<file path="src/rtl/ps2_pkg.sv">
// Shared PS/2 mouse command/response bytes and the init sequencer state type.
package ps2_pkg;

  localparam logic [7:0] CMD_RESET   = 8'hFF;
  localparam logic [7:0] CMD_EN      = 8'hF4;
  localparam logic [7:0] RSP_ACK     = 8'hFA;
  localparam logic [7:0] RSP_RESEND  = 8'hFE;
  localparam logic [7:0] RSP_BAT_OK  = 8'hAA;
  localparam logic [7:0] RSP_BAT_ERR = 8'hFC;
  localparam logic [7:0] RSP_ID      = 8'h00;

  typedef enum logic [3:0] {
    ST_IDLE,
    ST_SEND_RST,
    ST_WAIT_ACK_RST,
    ST_WAIT_BAT,
    ST_WAIT_ID,
    ST_SEND_EN,
    ST_WAIT_ACK_EN,
    ST_RETRY,
    ST_STREAM,
    ST_FAIL
  } init_state_t;

  function automatic logic is_send(input init_state_t s);
    return (s == ST_SEND_RST) || (s == ST_SEND_EN);
  endfunction

  function automatic logic is_wait(input init_state_t s);
    return (s == ST_WAIT_ACK_RST) || (s == ST_WAIT_BAT) ||
           (s == ST_WAIT_ID) || (s == ST_WAIT_ACK_EN);
  endfunction

endpackage

</file>
<file path="src/rtl/ps2_timeout.sv">
// Response timeout: up-counter cleared on state entry, expires at TIMEOUT_CYC-1.
module ps2_timeout #(
  parameter int unsigned TW          = 25,
  parameter int unsigned TIMEOUT_CYC = 20_000_000
) (
  input  logic clk,
  input  logic rst_n,
  input  logic clr_i,
  input  logic en_i,
  output logic expire_o
);

  logic [TW-1:0] cnt_q;

  always_ff @(posedge clk or negedge rst_n) begin
    if (!rst_n)     cnt_q <= '0;
    else if (clr_i) cnt_q <= '0;
    else if (en_i)  cnt_q <= cnt_q + 1'b1;
  end

  assign expire_o = en_i && (cnt_q == TW'(TIMEOUT_CYC - 1));

endmodule

</file>
<file path="src/rtl/ps2_mouse_init_ctrl.sv">
// PS/2 mouse bring-up sequencer: reset, BAT/ID check, enable reporting, then
// gate the packet decoder; retries on error/timeout and re-inits on hot-plug.
module ps2_mouse_init_ctrl
  import ps2_pkg::*;
#(
  parameter int unsigned TIMEOUT_CYC = 20_000_000,
  parameter int unsigned MAX_RETRY   = 3,
  parameter int unsigned TW          = 25
) (
  input  logic       clk,
  input  logic       reset,
  input  logic       start,
  output logic       tx_req,
  output logic [7:0] tx_byte,
  input  logic       tx_done,
  input  logic       tx_err,
  input  logic       rx_valid,
  input  logic [7:0] rx_byte,
  output logic       stream_en,
  output logic       busy,
  output logic       fail,
  output logic [1:0] retry_cnt
);

  init_state_t state_q, state_d;
  logic [1:0]  retry_q, retry_d, retry_inc;
  logic        fail_q, fail_d;
  logic        seen_aa_q, seen_aa_d;
  logic        tx_req_q, stream_en_q, busy_q;
  logic [7:0]  tx_byte_q;
  logic        at_limit, tmo, tmr_clr, tmr_en;
  logic [7:0]  rsp_exp;
  init_state_t rsp_next, resend_s;

  assign retry_inc = (retry_q == 2'd3) ? 2'd3 : retry_q + 2'd1;
  assign at_limit  = (retry_q == 2'(MAX_RETRY - 1));
  assign tmr_en    = is_send(state_q) || is_wait(state_q);
  // start re-enters SEND_RST even from SEND_RST, so it must also restart the timer
  assign tmr_clr   = start || (state_d != state_q);

  ps2_timeout #(.TW(TW), .TIMEOUT_CYC(TIMEOUT_CYC)) u_timeout (
    .clk      (clk),
    .rst_n    (reset),
    .clr_i    (tmr_clr),
    .en_i     (tmr_en),
    .expire_o (tmo)
  );

  always_comb begin
    rsp_exp  = RSP_ACK;
    rsp_next = ST_WAIT_BAT;
    resend_s = ST_SEND_RST;
    case (state_q)
      ST_WAIT_BAT:    begin rsp_exp = RSP_BAT_OK; rsp_next = ST_WAIT_ID;  end
      ST_WAIT_ID:     begin rsp_exp = RSP_ID;     rsp_next = ST_SEND_EN;  end
      ST_WAIT_ACK_EN: begin rsp_exp = RSP_ACK;    rsp_next = ST_STREAM;
                            resend_s = ST_SEND_EN; end
      default: ;
    endcase
  end

  always_comb begin
    state_d   = state_q;
    retry_d   = retry_q;
    fail_d    = fail_q;
    seen_aa_d = 1'b0;
    case (state_q)
      ST_IDLE: state_d = ST_SEND_RST;
      ST_SEND_RST, ST_SEND_EN: begin
        if (tx_req_q && tx_err)       state_d = ST_RETRY;
        else if (tx_req_q && tx_done)
          state_d = (state_q == ST_SEND_EN) ? ST_WAIT_ACK_EN : ST_WAIT_ACK_RST;
        else if (tmo)                 state_d = ST_RETRY;
      end
      ST_WAIT_ACK_RST, ST_WAIT_BAT, ST_WAIT_ID, ST_WAIT_ACK_EN: begin
        if (rx_valid) begin
          if (rx_byte == rsp_exp) begin
            state_d = rsp_next;
          end else if (rx_byte == RSP_RESEND) begin
            retry_d = retry_inc;
            if (at_limit) begin
              state_d = ST_FAIL;
              fail_d  = 1'b1;
            end else begin
              state_d = resend_s;
            end
          end else begin
            state_d = ST_RETRY;
          end
        end else if (tmo) begin
          state_d = ST_RETRY;
        end
      end
      ST_RETRY: begin
        retry_d = retry_inc;
        if (at_limit) begin
          state_d = ST_FAIL;
          fail_d  = 1'b1;
        end else begin
          state_d = ST_SEND_RST;
        end
      end
      ST_STREAM: begin
        seen_aa_d = seen_aa_q;
        if (rx_valid) begin
          if (rx_byte == RSP_BAT_OK) begin
            seen_aa_d = 1'b1;
          end else if (seen_aa_q && (rx_byte == RSP_ID)) begin
            state_d   = ST_SEND_RST;
            retry_d   = '0;
            seen_aa_d = 1'b0;
          end else begin
            seen_aa_d = 1'b0;
          end
        end
      end
      ST_FAIL: ;
      default: state_d = ST_IDLE;
    endcase
    if (start) begin
      state_d   = ST_SEND_RST;
      retry_d   = '0;
      fail_d    = 1'b0;
      seen_aa_d = 1'b0;
    end
  end

  always_ff @(posedge clk or negedge reset) begin
    if (!reset) begin
      state_q     <= ST_IDLE;
      retry_q     <= '0;
      fail_q      <= 1'b0;
      seen_aa_q   <= 1'b0;
      tx_req_q    <= 1'b0;
      tx_byte_q   <= '0;
      stream_en_q <= 1'b0;
      busy_q      <= 1'b0;
    end else begin
      state_q     <= state_d;
      retry_q     <= retry_d;
      fail_q      <= fail_d;
      seen_aa_q   <= seen_aa_d;
      // start forces a one-cycle request gap; the SEND state re-raises it next cycle
      tx_req_q    <= is_send(state_d) && !start;
      if (is_send(state_d))
        tx_byte_q <= (state_d == ST_SEND_EN) ? CMD_EN : CMD_RESET;
      stream_en_q <= (state_d == ST_STREAM);
      busy_q      <= is_send(state_d) || is_wait(state_d) || (state_d == ST_RETRY);
    end
  end

  assign tx_req    = tx_req_q;
  assign tx_byte   = tx_byte_q;
  assign stream_en = stream_en_q;
  assign busy      = busy_q;
  assign fail      = fail_q;
  assign retry_cnt = retry_q;

endmodule

</file>
<file path="config.mk">
export PLATFORM = asap7
export DESIGN_NAME = ps2_mouse_init_ctrl
export DESIGN_NICKNAME = d
export VERILOG_FILES = /design/src/rtl/ps2_pkg.sv /design/src/rtl/ps2_timeout.sv /design/src/rtl/ps2_mouse_init_ctrl.sv
export SDC_FILE = /design/constraint.sdc
export NUM_CORES = 1
export LEC_CHECK = 0
export ABC_AREA = 1
export BUFFER_PORTS_ARGS = -buffer_cell BUFx2_ASAP7_75t_R
export CELL_PAD_IN_SITES_DETAIL_PLACEMENT = 0
export CELL_PAD_IN_SITES_GLOBAL_PLACEMENT = 1
export CORE_UTILIZATION = 50
export CORNER = WC
export DETAILED_ROUTE_END_ITERATION = 10
export GPL_ROUTABILITY_DRIVEN = 1
export PLACE_DENSITY = 0.82
export SYNTH_ARGS = -nofsm -noshare
export SYNTH_HDL_FRONTEND = slang
export SYNTH_SLANG_ARGS = --single-unit
</file>
<file path="constraint.sdc">
# times in ps, capacitances in fF
create_clock -name clk -period 740 [get_ports clk]
set_clock_uncertainty 10 [all_clocks]
set_input_delay 0 -clock clk [delete_from_list [all_inputs] [get_ports clk]]
set_output_delay 0 -clock clk [all_outputs]
set_load 2 [all_outputs]
</file>
# Word-level counts from Yosys, hierarchy flattened
# Index checks and enable logic that the tools add are counted.
# totals
in_bits	14
wordCells	107
reg_bits	44
out_inout_bits	14
# classes
eq_ne	30
reduce_logical	27
muxes	39
addsub	2
# ops
op	count
2-to-1 mux 4 bit	13
2-to-1 mux 25 bit	2
equality test 4 x 3 -> 1 bit, second input constant	8
adder 25 x 1 -> 25 bit, second input constant	1
equality test 25 bit, second input constant	1
one-hot mux 4 bit (6 select lines)	1
!= test 3 bit, second input constant	6
equality test 4 x 2 -> 1 bit, second input constant	4
equality test 8 bit, second input constant	2
2-to-1 mux 2 bit	8
one-hot mux 8 bit (2 select lines)	1
equality test 4 bit, second input constant	3
logical OR 1 bit	12
one-hot mux 4 bit (3 select lines)	1
2-to-1 mux 1 bit	9
equality test 4 x 1 -> 1 bit, second input constant	2
equality test 8 bit	1
logical NOT 8 bit	1
AND reduction 7 bit	1
2-to-1 mux 3 bit	2
one-hot mux 2 bit (3 select lines)	1
logical AND 1 bit	5
equality test 2 bit, second input constant	2
logical NOT 4 bit	1
10 further kinds	10

# Depth between registers and ports, before layout
# depth
ltp_word	17
depth_mapped	14
depth_no_buf	13

# Cells and area by module
# From an unflattened synthesis, not the netlist that was laid out.
# hier_totals
hier_cells	395
area_unflattened_um2	48.231
# by_module_without_submodules
mod	seq_area_each_um2	area_each_um2	cells_each	n_inst
ps2_timeout	9.477	27.163	207	1
ps2_mouse_init_ctrl	4.928	21.068	188	1

# Least setup slack after synthesis
# Ideal clock, no wire load.
# synth_path
path_kind	register to register
from	register state_q[2]
to	register u_timeout.cnt_q[0]
t_arrival_ps	519.5
path_slack_ps	172.7
setup_ps	37.8
n_path_buf	2
period_less_slack_ps	567.3
path_stages_with_launch	15
cell_sequence	DFFASRHQNx1 BUFx12f INVx5 NAND3x2 NAND2x2 INVx3 NAND2x2 INVx5 NOR2x2 NOR2x1 AOI21x1 AOI21x1 XOR2x2 BUFx12f NOR3x2
# synth_between
elab_chain_len	14
# synth_rtl
element	line_no	source
start: declaration	ps2_mouse_init_ctrl.sv:25	init_state_t state_q, state_d;
start signal: assignment	ps2_mouse_init_ctrl.sv:139	state_q <= state_d;
branches (longest 14 deep; another with 2-to-1 mux 25 bit)	n/a	
end signal: assignment	ps2_timeout.sv:18	else if (en_i) cnt_q <= cnt_q + 1'b1;
end: declaration	ps2_timeout.sv:13	logic [TW-1:0] cnt_q;
# Parallel ways; which one is timed is not known.
# A chain may end at the register's enable or synchronous reset.

# Worst setup path in the final report
# layout_path
from	register state_q[1]
to	register u_timeout.cnt_q[8]
# The elaborated chain is that of the path after synthesis.

==> results.yml <==
power_and_ir_drop:
  p_clk_share_pct: 10.8
  power_density_nw_per_um2: 4130
  power_switching_mw: 0.139
  p_int_mw: 0.0907
  peakVddDrop_mv: 2.93
  power.share.switching_pct: 60.4
  p_total_mw: 0.230
  seqPwrFrac_pct: 20.9
  p_leak_nw: 542
  combPwrFrac_pct: 68.3
run:
  drv_cap: 0
finish:
  drive_above_1_share_pct: 31.8
  area_growth_pct: 11.3
  antenna_cells: 0
  final_cell_mix: "INVx1, BUFx2, NOR2x1, DFFASRHQNx1, TIEHIx1"
  nNetsFinal: 450
global_route:
  grt_pass1_vias: 2951
  grt_usage_pct: 7.14
  grt_max_degree: 26
  overflow: 0
  grt_pass1_wl_um: 1390
critical_path:
  crit_required_ps: 806
  crit_fanout: 16
  worstPathArrival_ps: 732
  end_kind: "flop"
  start_kind: "flop"
  path_class: "reg2reg"
timing:
  slew_violations: 0
  fmax_ghz: 1.50
  finalCriticalPeriod_ps: 666
  timing.hold.ws_ps: -0.909
  rsz0062_at_grt: "false"
  hold_viol: 2
  worstMarginPinSlew_ps: 167
  slew_headroom_pct: 47.8
  setup-tns-final_ps: 0
  setup_violations: 0
  period_share_pct: 90.0
drt:
  drt_first_pass_iters: 3
  via_per_inst: 6.00
  num_vias: 3053
  wl_um: 802
  postRouteAntennaNets: 0
  drc_errors: 0
  wire_per_inst_um: 1.58
  drt_iter0_drc: 60
logic_synthesis:
  synthesis.area_um2: 50.1
  synth.distinct_cells: 34
  seq_area_frac_synth_pct: 28.8
  syn-instance-count: 362
  synth_seq_cells: 38
  ys_warn_count: 1
  synth_area_per_cell_um2: 0.138
clock_network:
  cts-root-buf: "BUFx2"
  clock_latency_ps: 84
  cts_tree: "built"
  clk_pin_slew_worst_paths_ps: 67
  ctsResizeCount: 0
  cts_made_buffers: 5
  clock_sink_count: 38
  cts_setup_buffers: 0
  cts_max_level: 2
  cts_hold_buffers: 14
  clockBufferDepth: 2
floorplanning:
  initial_utilization_pct: 51.9
  dieArea_um2: 144
  die_width_um: 12.0
  die_y_um: 12.0
  core_um2: 96.6
  io-pin-count: 28
  rows: 36
run_status:
  status: "finished with violations"
  violations: "hold timing"
hold_path:
  min_path_type: "in2async"
placement:
  dp_hpwl_um: 638
  portBuffers: 27
  gp_congestion: 0.582
## stage by stage
| stage | util (%) | worst slack, ps | instance area, um2 | hold WS (ps) | instances |
|---|---|---|---|---|---|
| after global placement | 56.0 | 84.3 | 54.1 | 6.98 | 487 |
| after floorplan | - | 173 | 51.7 | -38.2 | 399 |
| after detailed placement | 56.0 | 89.5 | 54.1 | 7.27 | 487 |
| final | 57.7 | 73.9 | 55.7 | -0.909 | 509 |
| after CTS | 57.7 | 77.3 | 55.7 | 0.767 | 509 |
| after global routing | 57.7 | 51.7 | 55.7 | 3.36 | 509 |
## kinds of logic (layout without fill, tap and decap cells)
group                     count (synthesis)  count (layout)  share of synthesized area [%]
and+or+nand+nor                         171             171                           43.0
buffers and inverters                    77             115                           10.2
AOI/OAI and AO/OA                        59              59                           12.8
DFF                                      38              38                           28.8
xor gates and xnor gates                 16              16                           5.12
other                                     1              38                         0.0873
## critical path, cell delays in order, from the launching register on
cell         delay, ps
DFFASRHQNx1        158
INVx4               33
NAND3x1             26
NAND2x2             45
INVx3               20
NAND2x2             44
INVx5               25
NOR2x2              26
NOR2x1              22
AOI21x1             24
AOI21x1             31
XOR2x2              60
BUFx5               81
NOR3x2              42
## registers in the layout (all words and copies together) (netlist names)
name	flops
state_q	4
tx_byte	2
busy	1
u_timeout.cnt_q	25
seen_aa_q	1
tx_req	1
fail	1
retry_cnt	2
stream_en	1
## final timing paths
| check | startpoint | endpoint | slack [ps] | depth (start not counted) |
|---|---|---|---|---|
| max in group asynchronous | reset | u_timeout.cnt_q[8] | 649 | 5 |
| hold / removal | reset | u_timeout.cnt_q[20] | -0.9 | 5 |
| min in group clk | rx_byte[4] | seen_aa_q | 14 | 5 |
| setup / recovery | state_q[1] | u_timeout.cnt_q[8] | 74 | 13 |
| setup reg to reg | state_q[1] | u_timeout.cnt_q[8] | 74 | 13 |
| hold reg to reg | tx_byte[3] | tx_byte[3] | 94 | 3 |
## power by group through the flow
stage / logic, mW / registers (mW) / clock network [mW]
floorplan: 0.160 / 0.0442 / 0
global placement: 0.157 / 0.0490 / 0
detailed placement: 0.157 / 0.0492 / 0
CTS: 0.159 / 0.0481 / 0.0256
global route: 0.166 / 0.0487 / 0.0266
finish: 0.157 / 0.0481 / 0.0250
## cell usage after synthesis (all sizes together)
cell type | number | share of area [%]
INV | 60 | 5.8
NOR2 | 46 | 8.6
NAND2 | 39 | 7.3
DFFASRHQN | 38 | 29
NOR3 | 31 | 15
OAI21 | 20 | 4.7
AOI21 | 17 | 4.0
BUF | 17 | 4.4
AND2 | 16 | 2.8
AO21 | 15 | 2.6
XOR2 | 14 | 4.5
NAND3 | 11 | 4.0
AND3 | 10 | 1.8
OR3 | 7 | 1.2
OA21 | 5 | 1.0
OR4 | 5 | 1.0
OR2 | 4 | 0.70
AND4 | 2 | 0.41
XNOR2 | 2 | 0.64
AOI211 | 1 | 0.35
OA211 | 1 | 0.23
TIEHI | 1 | 0.087
## layout make-up
cell class                      instances  area (um2)
Clock buffer                            5       0.365
Clock inverter                          3       0.248
Fill cell                             527        40.8
Inverter                               60        2.90
Multi-Input combinational cell        246        30.5
Sequential cell                        38        14.4
Tap cell                               72        2.10
Tie cell                               38        1.66
Timing Repair Buffer                   47        3.51
## layer usage
| metal | wire [um] | track usage (%) |
|---|---|---|
| M4 | 41 | 1.28 |
| M3 | 419 | 15.0 |
| M2 | 324 | 16.9 |
| M6 | 0 | 0 |
| M5 | 17 | 1.46 |
| M7 | 0 | 0 |
Note: power is estimated with default switching activity, not from simulation.
